### src/rtl/wb_fetch_arbiter_pkg.sv
// Shared CPU bus definitions: owner/state encodings and the grant priority rule.
// The encodings double as the o_owner value seen by downstream decoders.
package wb_fetch_arbiter_pkg;

    localparam logic [1:0] OWN_IDLE = 2'b00;
    localparam logic [1:0] OWN_A    = 2'b01;
    localparam logic [1:0] OWN_B    = 2'b10;

    localparam int WB_DATA_W = 32;

    // A starved fetch port beats the data port; otherwise data has priority.
    function automatic logic [1:0] arb_decide(input logic a_cyc,
                                              input logic b_cyc,
                                              input logic b_starved);
        logic [1:0] grant;
        grant = OWN_IDLE;
        if (b_cyc && b_starved) grant = OWN_B;
        else if (a_cyc)         grant = OWN_A;
        else if (b_cyc)         grant = OWN_B;
        return grant;
    endfunction

endpackage

### src/rtl/wb_fetch_arbiter_if.sv
// Wishbone bundle around the fetch arbiter: data port (a), fetch port (b), shared bus.
// slave = arbiter view, master = environment view (CPU masters plus bus target).
interface wb_fetch_arbiter_if #(
    parameter int ADDRESS_WIDTH = 32
) ();
    import wb_fetch_arbiter_pkg::*;

    logic                     i_a_cyc, i_a_stb, i_a_we;
    logic [ADDRESS_WIDTH-1:0] i_a_addr;
    logic [WB_DATA_W-1:0]     i_a_data;
    logic                     o_a_ack, o_a_stall, o_a_err;

    logic                     i_b_cyc, i_b_stb, i_b_we;
    logic [ADDRESS_WIDTH-1:0] i_b_addr;
    logic [WB_DATA_W-1:0]     i_b_data;
    logic                     o_b_ack, o_b_stall, o_b_err;

    logic                     o_wb_cyc, o_wb_stb, o_wb_we;
    logic [ADDRESS_WIDTH-1:0] o_wb_addr;
    logic [WB_DATA_W-1:0]     o_wb_data;
    logic                     i_wb_ack, i_wb_stall, i_wb_err;

    logic [1:0]               o_owner;

    modport slave (
        input  i_a_cyc, i_a_stb, i_a_we, i_a_addr, i_a_data,
        output o_a_ack, o_a_stall, o_a_err,
        input  i_b_cyc, i_b_stb, i_b_we, i_b_addr, i_b_data,
        output o_b_ack, o_b_stall, o_b_err,
        output o_wb_cyc, o_wb_stb, o_wb_we, o_wb_addr, o_wb_data,
        input  i_wb_ack, i_wb_stall, i_wb_err,
        output o_owner
    );

    modport master (
        output i_a_cyc, i_a_stb, i_a_we, i_a_addr, i_a_data,
        input  o_a_ack, o_a_stall, o_a_err,
        output i_b_cyc, i_b_stb, i_b_we, i_b_addr, i_b_data,
        input  o_b_ack, o_b_stall, o_b_err,
        input  o_wb_cyc, o_wb_stb, o_wb_we, o_wb_addr, o_wb_data,
        output i_wb_ack, i_wb_stall, i_wb_err,
        input  o_owner
    );

endinterface

### src/rtl/wb_fetch_arbiter.sv
// Two-master Wishbone arbiter: data port has priority, fetch port gets an anti-starvation grant.
// Grant lands 1 clock after the decision; handoff is bubble-free; non-owner sees stall=1.
module wb_fetch_arbiter
    import wb_fetch_arbiter_pkg::*;
#(
    parameter int ADDRESS_WIDTH = 32,
    parameter int STARVE_LIMIT  = 15
) (
    input  logic               i_clk,
    input  logic               i_rst_n,
    wb_fetch_arbiter_if.slave  bus
);

    localparam int SW_RAW = $clog2(STARVE_LIMIT + 1);
    localparam int SW     = (SW_RAW > 4) ? SW_RAW : 4;
    localparam logic [SW-1:0] STARVE_MAX = SW'(STARVE_LIMIT);

    logic [1:0]    state_q, state_d;
    logic [SW-1:0] starve_cnt;
    logic          b_starved;

    assign b_starved = (starve_cnt == STARVE_MAX);

    // An owner keeps the bus for as long as its cyc is held; no mid-cycle preemption.
    always_comb begin
        state_d = arb_decide(bus.i_a_cyc, bus.i_b_cyc, b_starved);
        if (state_q == OWN_A && bus.i_a_cyc) state_d = OWN_A;
        if (state_q == OWN_B && bus.i_b_cyc) state_d = OWN_B;
    end

    always_ff @(posedge i_clk) begin
        if (!i_rst_n) begin
            state_q    <= OWN_IDLE;
            starve_cnt <= '0;
        end else begin
            state_q <= state_d;
            if ((state_d == OWN_B && state_q != OWN_B) || !bus.i_b_cyc)
                starve_cnt <= '0;
            else if (state_q == OWN_A && !b_starved)
                starve_cnt <= starve_cnt + 1'b1;
        end
    end

    logic [ADDRESS_WIDTH-1:0] sel_addr;

    always_comb begin
        bus.o_wb_cyc  = 1'b0;
        bus.o_wb_stb  = 1'b0;
        bus.o_wb_we   = bus.i_b_we;
        sel_addr      = bus.i_b_addr;
        bus.o_wb_data = bus.i_b_data;
        bus.o_a_ack   = 1'b0;
        bus.o_a_err   = 1'b0;
        bus.o_a_stall = 1'b1;
        bus.o_b_ack   = 1'b0;
        bus.o_b_err   = 1'b0;
        bus.o_b_stall = 1'b1;
        case (state_q)
            OWN_A: begin
                bus.o_wb_cyc  = bus.i_a_cyc;
                bus.o_wb_stb  = bus.i_a_stb;
                bus.o_wb_we   = bus.i_a_we;
                sel_addr      = bus.i_a_addr;
                bus.o_wb_data = bus.i_a_data;
                bus.o_a_ack   = bus.i_wb_ack;
                bus.o_a_err   = bus.i_wb_err;
                bus.o_a_stall = bus.i_wb_stall;
            end
            OWN_B: begin
                bus.o_wb_cyc  = bus.i_b_cyc;
                bus.o_wb_stb  = bus.i_b_stb;
                bus.o_b_ack   = bus.i_wb_ack;
                bus.o_b_err   = bus.i_wb_err;
                bus.o_b_stall = bus.i_wb_stall;
            end
            default: ;
        endcase
    end

    assign bus.o_wb_addr = sel_addr;
    assign bus.o_owner   = state_q;

endmodule

### src/flat_wrapper.sv
// flat-port wrapper written by rule: the top's interface ports become plain ports
module wb_fetch_arbiter_flat import wb_fetch_arbiter_pkg::*;
#(
    parameter int ADDRESS_WIDTH = 32,
    parameter int STARVE_LIMIT  = 15
)
  (i_clk, i_rst_n, bus_i_a_cyc, bus_i_a_stb, bus_i_a_we, bus_i_a_addr, bus_i_a_data, bus_o_a_ack, bus_o_a_stall, bus_o_a_err, bus_i_b_cyc, bus_i_b_stb, bus_i_b_we, bus_i_b_addr, bus_i_b_data, bus_o_b_ack, bus_o_b_stall, bus_o_b_err, bus_o_wb_cyc, bus_o_wb_stb, bus_o_wb_we, bus_o_wb_addr, bus_o_wb_data, bus_i_wb_ack, bus_i_wb_stall, bus_i_wb_err, bus_o_owner);
  wb_fetch_arbiter_if #(.ADDRESS_WIDTH(ADDRESS_WIDTH)) bus_i ();
  input  logic i_clk;
  input  logic i_rst_n;
  input wire logic [$bits(bus_i.i_a_cyc)-1:0] bus_i_a_cyc;
  input wire logic [$bits(bus_i.i_a_stb)-1:0] bus_i_a_stb;
  input wire logic [$bits(bus_i.i_a_we)-1:0] bus_i_a_we;
  input wire logic [$bits(bus_i.i_a_addr)-1:0] bus_i_a_addr;
  input wire logic [$bits(bus_i.i_a_data)-1:0] bus_i_a_data;
  output wire logic [$bits(bus_i.o_a_ack)-1:0] bus_o_a_ack;
  output wire logic [$bits(bus_i.o_a_stall)-1:0] bus_o_a_stall;
  output wire logic [$bits(bus_i.o_a_err)-1:0] bus_o_a_err;
  input wire logic [$bits(bus_i.i_b_cyc)-1:0] bus_i_b_cyc;
  input wire logic [$bits(bus_i.i_b_stb)-1:0] bus_i_b_stb;
  input wire logic [$bits(bus_i.i_b_we)-1:0] bus_i_b_we;
  input wire logic [$bits(bus_i.i_b_addr)-1:0] bus_i_b_addr;
  input wire logic [$bits(bus_i.i_b_data)-1:0] bus_i_b_data;
  output wire logic [$bits(bus_i.o_b_ack)-1:0] bus_o_b_ack;
  output wire logic [$bits(bus_i.o_b_stall)-1:0] bus_o_b_stall;
  output wire logic [$bits(bus_i.o_b_err)-1:0] bus_o_b_err;
  output wire logic [$bits(bus_i.o_wb_cyc)-1:0] bus_o_wb_cyc;
  output wire logic [$bits(bus_i.o_wb_stb)-1:0] bus_o_wb_stb;
  output wire logic [$bits(bus_i.o_wb_we)-1:0] bus_o_wb_we;
  output wire logic [$bits(bus_i.o_wb_addr)-1:0] bus_o_wb_addr;
  output wire logic [$bits(bus_i.o_wb_data)-1:0] bus_o_wb_data;
  input wire logic [$bits(bus_i.i_wb_ack)-1:0] bus_i_wb_ack;
  input wire logic [$bits(bus_i.i_wb_stall)-1:0] bus_i_wb_stall;
  input wire logic [$bits(bus_i.i_wb_err)-1:0] bus_i_wb_err;
  output wire logic [$bits(bus_i.o_owner)-1:0] bus_o_owner;
  assign bus_i.i_a_cyc = bus_i_a_cyc;
  assign bus_i.i_a_stb = bus_i_a_stb;
  assign bus_i.i_a_we = bus_i_a_we;
  assign bus_i.i_a_addr = bus_i_a_addr;
  assign bus_i.i_a_data = bus_i_a_data;
  assign bus_o_a_ack = bus_i.o_a_ack;
  assign bus_o_a_stall = bus_i.o_a_stall;
  assign bus_o_a_err = bus_i.o_a_err;
  assign bus_i.i_b_cyc = bus_i_b_cyc;
  assign bus_i.i_b_stb = bus_i_b_stb;
  assign bus_i.i_b_we = bus_i_b_we;
  assign bus_i.i_b_addr = bus_i_b_addr;
  assign bus_i.i_b_data = bus_i_b_data;
  assign bus_o_b_ack = bus_i.o_b_ack;
  assign bus_o_b_stall = bus_i.o_b_stall;
  assign bus_o_b_err = bus_i.o_b_err;
  assign bus_o_wb_cyc = bus_i.o_wb_cyc;
  assign bus_o_wb_stb = bus_i.o_wb_stb;
  assign bus_o_wb_we = bus_i.o_wb_we;
  assign bus_o_wb_addr = bus_i.o_wb_addr;
  assign bus_o_wb_data = bus_i.o_wb_data;
  assign bus_i.i_wb_ack = bus_i_wb_ack;
  assign bus_i.i_wb_stall = bus_i_wb_stall;
  assign bus_i.i_wb_err = bus_i_wb_err;
  assign bus_o_owner = bus_i.o_owner;
  wb_fetch_arbiter #(.ADDRESS_WIDTH(ADDRESS_WIDTH), .STARVE_LIMIT(STARVE_LIMIT)) u_core (.i_clk(i_clk), .i_rst_n(i_rst_n), .bus(bus_i));
endmodule
### config.mk
export PLATFORM = ihp-sg13g2
export DESIGN_NAME = wb_fetch_arbiter_flat
export DESIGN_NICKNAME = d
export VERILOG_FILES = /design/src/rtl/wb_fetch_arbiter_pkg.sv /design/src/rtl/wb_fetch_arbiter_if.sv /design/src/rtl/wb_fetch_arbiter.sv /design/src/flat_wrapper.sv
export SDC_FILE = /design/constraint.sdc
export NUM_CORES = 1
export LEC_CHECK = 0
export CELL_PAD_IN_SITES_DETAIL_PLACEMENT = 0
export CELL_PAD_IN_SITES_GLOBAL_PLACEMENT = 1
export CORE_MARGIN = 20
export CORE_UTILIZATION = 30
export DETAILED_ROUTE_END_ITERATION = 12
export DONT_BUFFER_PORTS = 1
export PLACE_DENSITY = 0.62
export SYNTH_ARGS = -nofsm -noshare
export SYNTH_HDL_FRONTEND = slang
export SYNTH_SLANG_ARGS = --single-unit
### constraint.sdc
create_clock -name i_clk -period 0.9 [get_ports i_clk]
set_input_delay 0 -clock i_clk [delete_from_list [all_inputs] [get_ports i_clk]]
set_output_delay 0 -clock i_clk [all_outputs]
set_load 0.02 [all_outputs]
==> metrics.md, run 1 <==
| Metric | Value |
|---|---|
| Ports | 214 |
| Setup ws final | -0.114 ns |
| Clock transition at path regs | 0.03 ns |
| Routability cong. | between 0.7 and 0.8 |
| Outcome | finished, violations left |
| Largest area contributor in the netlist | mux2_1 |
| Yosys reg bits | 6 |
| Peak VDD IR | 0.00390 V |
| Total wire length | a little under 10 mm |
| RSZ-0062 raised after global routing | yes |
| GRT overflow | 0 |
| Die height | about 120 um |
| Critical-path cell list | nand2b_2 -> buf_8 -> buf_16 -> buf_16 -> buf_16 -> buf_16 -> mux2_2 |
| Max-fanout violation count | 0 |
| Pins Over Slew Limit | 0 |
| Vias per cell | between 7 and 8 |
| Worst rel slew slack | between 90% and 100% |
| Die Area | ~0.016 sq mm |
| Final Cycle Share | 113% |
| Hpwl dp | between 8 and 9 mm |
| Max clock buf depth | 2 |
| CP Launch Type | register |
| FF-to-FF Start | u_core.bus.o_owner[1] |
| Worst Setup End Kind | primary output |
| Final hold violations | 0 |
| Synth cell count leaders | mux2_1, nand2b_1, dfrbpq_1 |
| WS Path Type | reg2out |
| CTS tree | done |
| Total number of vias | between 1000 and 1500 |
| Seq/Total Area, Yosys | a little over an eighth |
| Crit path max fanout | 8 |
| Most frequent CP cell | buf_16 |
| Placed cell count | between 100 and 150 |
| Area share of the largest cell type after synthesis | 54.4% |
| Num tapcells | 0 |
| # setup viols final | 68 |
| Largest net degree at the start of global routing | 9 |
| Fmax | a little under 1000 MHz |
| First-pass GRT wire length | roughly 13 mm |
| # clock sinks | 6 |
| PwrDens | between 400 and 500 mW/mm^2 |
| Pre-CTS WS | -0.148 ns |
| Die X | 125 um |
| ANT nets after route | 0 |
| Primary flip-flop cell chosen by synthesis mapping | dfrbpq_1 |
| Initial antenna violation count | 0 |
| Ys Warns | 1 |
| Cell count after synthesis | around 130 |
| Vias in the first global route | ~1200 |
| DRT Pass-1 Iters | 5 |
| CTS Root Cell | buf_4 |
| Slew @ Worst Pin | 0.177 ns |
| Starting Density | 32.3% |
| Crit path DAT | ~1.0 ns |
| Violated checks | negative setup slack |
| Critical path's largest stage delay | 0.18 ns |
| H-tree lvl count | 1 |
| Avg Inst Size Synth | roughly 17 sq um |
| Final cell count without fillers | between 150 and 200 |
| Crit-path slowest cell | dfrbpq_1 |
| Hold Crit Start | bus_i_a_cyc |
| Area contributors post-synth | mux2_1, dfrbpq_1, buf_16, buf_4, nand2b_1 |
| Top-count cell post-synth | mux2_1 |
| Layout Area Growth over Synthesis | 37.7% |
| Leakage power | ~260 nW |
| Data required time at the worst endpoint | 0.90 ns |
| Max Cap Viol | 0 |
| I/O Buffers | 0 |
| Routed len/inst | between 50 and 60 um |
| Worst Hold Class | in2reg |
| Post-layout min period | 1.01 ns |
| GRT Total Usage | ~7.8% |
| Clock latency at the later pin of the worst-skew pair | between 0.15 and 0.2 ns |
| Layout cell share with drive strength beyond 1 | 64.2% |
| DRT iter0 DRCs | 96 |
| Final Skew | between 0.0015 and 0.002 ns |
| Number of CTS-inserted buffers | 3 |
| Cell Area, Synth | 0.00217 sq mm |
| Final Net Count | roughly 310 |
| Diode count | 0 |
| DRC Markers | 0 |
| Placement Rows | 21 |
| Post-synth cell types | 23 |
| Critical path launch point | u_core.bus.o_owner[1] |
| Core area | approximately 0.0067 sq mm |
-- metal layers --
metal | wire, um | up-vias | GRT usage, %
Metal1 | - | 537 | -
Metal5 | 2 | - | 0
Metal3 | 4680 | 42 | 12.8
Metal2 | 4940 | 584 | 19.2
Metal4 | 200 | 2 | 0
-- final cells by class --
class / instances / area, sq um
repair buffers: 38 / 836
multi-input cells: 109 / 1740
tie cells: 6 / 43.5
fillers: 396 / 3720
flip-flops and latches: 6 / 296
inverters: 3 / 20.0
clock buffers: 3 / 43.5
-- what timing repair did --
item / CTS / global route
gates resized for setup: 85 / 22
endpoints found under the hold margin: 2 / 0
pin swaps: 5 / 3
hold buffers: 3 / 0
setup buffers: 10 / 9
endpoints found under the setup margin: 73 / 79
-- path summary, 6_finish.rpt --
kind / endpoint / slack [ns] / cells after the start
worst min register to register: u_core.starve_cnt[3] / 0.35 / 2
worst min-delay path: u_core.starve_cnt[1] / 0.06 / 3
worst max-delay path: bus_o_wb_data[15] / -0.11 / 7
worst max register to register: u_core.starve_cnt[3] / -0.05 / 8
-- per-stage QoR --
stage	TNS (ns)	hold slack, ns	area [sq um]	total power, mW	util (%)
6_report	-4.79	0.0642	2980	1.24	44.5
5_1_grt	-8.12	0.0815	2980	1.29	44.5
4_1_cts	-5.72	0.0941	2800	1.21	41.7
3_5_place_dp	-3.32	0.0901	2300	0.903	34.3
3_3_place_gp	-2.22	0.0897	2300	0.901	34.3
2_1_floorplan	0	0.0711	2200	0.819	-
-- worst max-delay path: cells and delay by family (launching register included) --
kind          cells  cell delay, ns
simple gates      1            0.12
flops             1            0.18
mux               1            0.18
buf+inv           5            0.37
-- placed cells by master, fill, tap and decap left out --
| cell type | synthesis | final |
|---|---|---|
| mux2_2 | 0 | 63 |
| buf_1 | 0 | 11 |
| buf_16 | 4 | 10 |
| buf_8 | 0 | 8 |
| tiehi | 1 | 6 |
| nand2b_1 | 7 | 5 |
| buf_4 | 5 | 5 |
| dfrbpq_1 | 6 | 5 |
| a22oi_1 | 4 | 4 |
| and2_2 | 0 | 4 |
| nand2_1 | 4 | 4 |
| a21oi_1 | 4 | 4 |
| buf_2 | 0 | 4 |
| o21ai_1 | 3 | 3 |
| nor2_1 | 4 | 3 |
| dlygate4sd3_1 | 0 | 3 |
| nand2b_2 | 0 | 2 |
| mux2_1 | 65 | 2 |
| nor2b_2 | 1 | 2 |
| inv_2 | 0 | 2 |
| nor3_2 | 1 | 2 |
| nor2_2 | 1 | 2 |
| nand3_1 | 2 | 2 |
| and3_1 | 1 | 1 |
| xnor2_1 | 1 | 1 |
| or2_2 | 0 | 1 |
| inv_1 | 3 | 1 |
| or2_1 | 2 | 1 |
| nor2b_1 | 2 | 1 |
| nand4_1 | 1 | 1 |
| nor3_1 | 2 | 1 |
| dfrbpq_2 | 0 | 1 |
-- state kept, by name, indices dropped and copies added (netlist names) --
name / cells
u_core.bus.o_owner: 2
u_core.starve_cnt: 4
-- cells by family after synthesis --
| kind of cell | Yosys count | synth area share (%) |
|---|---|---|
| multiplexers | 65 | 54.4 |
| AND/OR/NAND/NOR | 32 | 13.6 |
| buffers and inverters | 12 | 12.5 |
| AO/OA/AOI/OAI | 11 | 4.93 |
| flip-flops | 6 | 13.6 |
| XOR/XNOR | 1 | 0.670 |
| other | 1 | 0.335 |
-- power by group --
part	internal, mW	switching, mW	total, mW
clock	0.121	0.0656	0.187
sequential	0.368	0.00215	0.370
combinational	0.366	0.322	0.688
Note: power is estimated with default switching activity, not from simulation.
==> inputs of run 2 (changes only) <==
==> constraint.sdc (replaced) <==
create_clock -name i_clk -period 0.9 [get_ports i_clk]
set_input_delay 0.09 -clock i_clk [delete_from_list [all_inputs] [get_ports i_clk]]
set_output_delay 0.09 -clock i_clk [all_outputs]
set_load 0.02 [all_outputs]
==> metrics.md, run 2 (same netlist as run 1, synthesis figures left out) <==
| Metric | Value |
|---|---|
| Outcome | finished, violations left |
| Violated checks | negative setup slack |
| Max-fanout violation count | 0 (unchanged) |
| Final Cycle Share | 129% (+16 points) |
| Hold path cells | 1 (-2) |
| Number of CTS-inserted buffers | 3 (unchanged) |
| Post-layout min period | 1.16 ns (+0.145 ns) |
| Max reg flops | 4 (unchanged) |
| Fin util | 46.0% (+1.5 points) |
| Hold EP | u_core.bus.o_owner[1] |
| CTS Root Cell | buf_4 |
| DRC Markers | 0 (unchanged) |
| First-pass GRT wire length | 12.9 mm (+1.2%) |
| CP Launch Type | register |
| Vias in the first global route | 1189 (+0.93%) |
| Diode count | 0 (unchanged) |
| Crit path DAT | 1.07 ns (+0.06 ns) |
| Worst Setup End Kind | primary output |
| Register-to-Register Setup Slack | -0.10 ns (-0.05 ns) |
| Ports | 214 (unchanged) |
| Worst R2R End | u_core.starve_cnt[0] |
| Setup ws final | -0.259 ns (-0.145 ns) |
| Clock transition at path regs | 0.03 ns (about the same) |
| Total wire length | 9.93 mm (+1.1%) |
| H-tree lvl count | 1 (unchanged) |
| Max clock buf depth | 2 (unchanged) |
| Slew @ Worst Pin | 0.135 ns (-0.0427 ns) |
| Most common cell after layout, fill and taps aside | mux2_2 |
| DRT Pass-1 Iters | 4 (-1) |
| RSZ-0062 raised after global routing | yes |
| Largest net degree at the start of global routing | 9 (unchanged) |
| Clock latency at the later pin of the worst-skew pair | 0.16 ns (about the same) |
| Routed Metal3 length | 4.75 mm (+1.5%) |
| Num tapcells | 0 (unchanged) |
| # setup viols final | 79 (+16%) |
| Hpwl dp | 8.58 mm (about the same) |
| Die X | 125 um (unchanged) |
| GRT overflow | 0 (unchanged) |
| Pins Over Slew Limit | 0 (unchanged) |
| Vias per cell | 6.81 (-3.5%) |
| Final hold violations | 0 (unchanged) |
| FF-to-FF Start | u_core.bus.o_owner[1] |
| ANT nets after route | 0 (unchanged) |
| Placed cell count | 144 (+0.70%) |
| Leakage power | 261 nW (-1.4%) |
| DRT iter0 DRCs | 107 (+11%) |
| Max Cap Viol | 0 (unchanged) |
| Core area | 0.00671 sq mm (unchanged) |
| Hold Crit Start | bus_i_a_cyc |
| CTS tree | done |
| Worst Hold Class | in2reg |
| Initial antenna violation count | 0 (unchanged) |
| Die height | 125 um (unchanged) |
| Routed len/inst | 58.1 um (-2.4%) |
| WS Path Type | reg2out |
| Register with the most flip-flops | u_core.starve_cnt |
| Peak VDD IR | 0.00200 V (-49%) |
| Most frequent cells in the layout | mux2_2, buf_1, buf_8, buf_16, tiehi |
| Final Net Count | 311 (+1.6%) |
| Fmax | 863 MHz (-13%) |
| Placement Rows | 21 (unchanged) |
| Final cell count without fillers | 171 (+3.6%) |
| # clock sinks | 6 (unchanged) |
| # fillers | 382 (-3.5%) |
| Routability cong. | 0.755 (-1.2%) |
| GRT Total Usage | 7.90% (+0.071 points) |
| Final Skew | 0.00425 ns (+0.00258 ns) |
| Die Area | 0.0156 sq mm (unchanged) |
| Layout Area Growth over Synthesis | 42.4% |
| Layout cell share with drive strength beyond 1 | 67.3% (+3.0 points) |
| Total number of vias | 1165 (unchanged) |
| Worst rel slew slack | 94.6% (+1.7 points) |
| Data required time at the worst endpoint | 0.81 ns (-0.09 ns) |
| I/O Buffers | 0 (unchanged) |
| PwrDens | 412 mW/mm^2 (-1.4%) |
| Routed wl Metal4 | 211 um (+5.5%) |
| Setup_tns | -11.67 ns (-6.88 ns) |
| Reg2Reg Depth | 7 (-1) |
| Starting Density | 32.3% (unchanged) |
| WL Metal2 | 4.97 mm (+0.59%) |
| Crit path max fanout | 8 (unchanged) |
run 2: changes by cell type in the layout (fill, tap and decap cells not counted), sizes merged:
cell         before  now
dlygate4sd3       3    0
buf              38   47
run 2: layout make-up:
cell class	count	area (sq um)	area share, %
clock buffers	4	50.8	1.65
tie cells	6	43.5	1.41
multi-input cells	109	1770	57.5
inverters	3	20.0	0.647
repair buffers	43	900	29.2
flip-flops and latches	6	298	9.65
run 2: critical path: stages (launching register included):
cell	delay, ns
dfrbpq_2	0.18
nand2b_2	0.11
buf_8	0.09
buf_16	0.07
buf_16	0.07
buf_16	0.07
buf_16	0.07
buf_1	0.08
mux2_2	0.18
run 2: timing repair:
action | 4_1_cts | 5_1_grt
pin swaps | 6 | 8
setup buffers | 17 | 7
hold buffers | 0 | 0
resized for setup | 101 | 24
setup endpoints to repair | 72 | 79
run 2: how the worst max path moves through the flow:
stage                       endpoint                  start  cells past startpoint  slack, ns
2_1_floorplan  u_core.bus.o_owner[0]  u_core.bus.o_owner[0]                      5       0.02
3_3_place_gp        bus_o_wb_data[3]  u_core.bus.o_owner[1]                      5      -0.19
3_5_place_dp        bus_o_wb_data[4]  u_core.bus.o_owner[1]                      5      -0.23
6_report           bus_o_wb_addr[17]  u_core.bus.o_owner[1]                      8      -0.26
4_1_cts            bus_o_wb_data[13]  u_core.bus.o_owner[1]                      8      -0.28
5_1_grt            bus_o_wb_addr[17]  u_core.bus.o_owner[1]                      8      -0.32
run 2: stage by stage:
step	area [sq um]	hold WS, ns	power, mW	worst slack, ns
floorplan	2200	0.161	0.820	0.0228
global placement	2330	0.203	0.900	-0.190
detailed placement	2330	0.202	0.903	-0.230
CTS	2870	0.0220	1.23	-0.285
global route	3080	0.0183	1.32	-0.318
finish	3080	0.0199	1.27	-0.259
run 2: where the power goes:
part / total (mW) / switching [mW] / internal, mW
Sequential: 0.371 / 0.00217 / 0.368
Combinational: 0.698 / 0.323 / 0.375
Clock: 0.201 / 0.0672 / 0.134
Total: 1.27 / 0.392 / 0.877
run 2: per-layer routing:
metal	global-route usage [%]	up-vias	share of wire [%]
Metal5	0	-	0
Metal4	0.390	0	2.1
Metal3	12.9	26	48
Metal2	19.1	591	50
Metal1	-	548	-
==> inputs of run 3 (changes only) <==
Settings changed: BUFFER_PORTS_ARGS set to -buffer_cell sg13g2_buf_2, CORE_UTILIZATION 30 to 18, DONT_BUFFER_PORTS 1 to unset, PLACE_DENSITY 0.62 to unset, PLACE_DENSITY_LB_ADDON set to 0.1.
==> metrics.md, run 3 (same netlist as run 1, synthesis figures left out) <==
| Metric | Value |
|---|---|
| Final Skew | 0.00398 ns (-0.000268 ns) |
| Final Net Count | 516 (+66%) |
| Max clock buf depth | 2 (unchanged) |
| Diode count | 0 (unchanged) |
| Vias in the first global route | 1866 (+57%) |
| Total number of vias | 1734 (+49%) |
| Routed Metal3 length | 5.43 mm (+14%) |
| Outcome | finished, violations left |
| Core area | 0.0116 sq mm (+73%) |
| Fin Hold WS | 0.0993 ns (+0.0794 ns) |
| Max reg flops | 4 (unchanged) |
| Switching share of total power | 28.4% (-2.4 points) |
| Violated checks | negative setup slack |
| CP Launch Type | register |
| Routed len/inst | 31.3 um (-46%) |
| Most frequent CP cell | buf_8 |
| H-tree lvl count | 1 (unchanged) |
| Ports | 214 (unchanged) |
| Internal cell power | 1.27 mW (+44%) |
| Crit-path slowest cell | dfrbpq_2 |
| PwrDens | 333 mW/mm^2 (-19%) |
| Number of CTS-inserted buffers | 3 (unchanged) |
| Placement Rows | 28 (+33%) |
| Hold_buf cts | 0 (unchanged) |
| Post-layout min period | 1.05 ns (-0.112 ns) |
| WS Path Type | reg2out |
| Sequential power share | 20.9% (-8.3 points) |
| Most common cell after layout, fill and taps aside | buf_2 |
| Peak VDD IR | 0.00452 V (+130%) |
| Total wire length | 11.8 mm (+18%) |
| Layout cell share with drive strength beyond 1 | 66.2% (-1.0 points) |
| Largest net degree at the start of global routing | 9 (unchanged) |
| GRT Total Usage | 6.42% (-1.5 points) |
| Die height | 150 um (+20%) |
| DRT iter0 DRCs | 34 (-68%) |
| Setup ws final | -0.147 ns (+0.112 ns) |
| Slew @ Worst Pin | 0.173 ns (+0.0379 ns) |
| Final hold violations | 0 (unchanged) |
| Vias per cell | 4.61 (-32%) |
| Fmax | 955 MHz (+11%) |
| Critical-path cell list | nand2b_1 -> buf_2 -> buf_8 -> buf_16 -> mux2_1 -> buf_8 |
| ANT nets after route | 0 (unchanged) |
| Initial antenna violation count | 0 (unchanged) |
| DRC Markers | 0 (unchanged) |
| Critical path's largest stage delay | 0.18 ns (about the same) |
| Logic gate share of total power | 67.5% (+13 points) |
| CTS Root Cell | buf_4 |
| Die X | 150 um (+20%) |
| Routability cong. | 0.657 (-13%) |
| Num tapcells | 0 (unchanged) |
| Routed wl Metal4 | 41 um (-81%) |
| Worst rel slew slack | 93.1% (-1.5 points) |
| Worst Setup End Kind | primary output |
| Register-to-Register Setup Slack | -0.06 ns (+0.04 ns) |
| Starting Density | 18.7% (-14 points) |
| WL Metal2 | 6.29 mm (+27%) |
| First-pass GRT wire length | 15.3 mm (+19%) |
| # clock sinks | 6 (unchanged) |
| Crit path DAT | 0.96 ns (-0.11 ns) |
| Worst Hold Class | in2reg |
| Crit path max fanout | 8 (unchanged) |
| Critical path buffers and inverters | 4 (-2) |
| Die Area | 0.0224 sq mm (+43%) |
| Data required time at the worst endpoint | 0.81 ns (about the same) |
| I/O Buffers | 213 (+213) |
| Max-fanout violation count | 0 (unchanged) |
| Leakage power | 453 nW (+73%) |
| Pins Over Slew Limit | 0 (unchanged) |
| # setup viols final | 77 (-2.5%) |
| Hpwl dp | 10.5 mm (+22%) |
| Clock transition at path regs | 0.03 ns (about the same) |
| CTS tree | done |
| Max Cap Viol | 0 (unchanged) |
| Crit-path leading delay family | buffers and inverters |
| Clock latency at the later pin of the worst-skew pair | 0.16 ns (about the same) |
| RSZ-0062 raised after global routing | yes |
| Layout Area Growth over Synthesis | 146% |
| Most frequent cells in the layout | buf_2, mux2_1, buf_8, buf_1, nand2b_1 |
| Psw | 504 uW (+28%) |
| Fin util | 45.9% (-0.068 points) |
| Final Cycle Share | 116% (-12 points) |
| Register with the most flip-flops | u_core.starve_cnt |
| GRT overflow | 0 (unchanged) |
| Clock power share | 11.6% (-4.3 points) |
| DRT Pass-1 Iters | 4 (unchanged) |
==> run 3: changes by cell type in the layout (fill, tap and decap cells not counted), sizes merged <==
cell  change
buf     +205
==> run 3: per-stage QoR <==
step                setup TNS [ns]  worst slack, ns  total power [mW]  std cells  area (sq um)
CTS                          -8.94           -0.146              1.69        375          5020
global route                -12.96           -0.201              1.84        376          5320
global placement                 0           0.0326              1.24        360          4170
floorplan                        0           0.0228             0.820        133          2200
detailed placement               0           0.0134              1.24        360          4170
finish                       -9.05           -0.147              1.77        376          5320
==> run 3: final timing paths <==
check,start,endpoint,depth (start not counted)
worst min register to register,u_core.starve_cnt[3],u_core.starve_cnt[3],2
worst max register to register,u_core.bus.o_owner[1],u_core.starve_cnt[0],7
worst min-delay path,bus_i_a_cyc,u_core.bus.o_owner[1],2
worst max-delay path,u_core.bus.o_owner[1],bus_o_wb_addr[10],6
==> run 3: per-layer routing <==
| layer | part of all wire (%) | up-vias | GRT usage [%] |
|---|---|---|---|
| Metal1 | - | 958 | - |
| Metal2 | 53 | 764 | 15.5 |
| Metal3 | 46 | 12 | 10.7 |
| Metal4 | 0.35 | 0 | 0 |
| Metal5 | 0 | - | 0 |
==> run 3: area by class of cell <==
class / instances / area (sq um)
inverter: 3 / 16.3
multi-input combinational: 109 / 1610
timing repair buffer: 248 / 3310
fill: 711 / 6260
tie: 6 / 43.5
clock buffer: 4 / 50.8
sequential: 6 / 298
==> run 3: repair_timing <==
action                                  CTS  global route
gates resized for setup                  55            28
pin swaps                                 2             8
endpoints found under the setup margin   73            78
hold endpoints to repair                  0             0
setup buffers                            11             3
==> run 3: power groups by stage <==
stage | registers [mW] | clock network (mW) | logic, mW
final | 0.370 | 0.205 | 1.20
after global routing | 0.370 | 0.224 | 1.25
after floorplan | 0.377 | 0 | 0.443
after detailed placement | 0.373 | 0 | 0.864
after global placement | 0.373 | 0 | 0.864
after CTS | 0.370 | 0.207 | 1.11
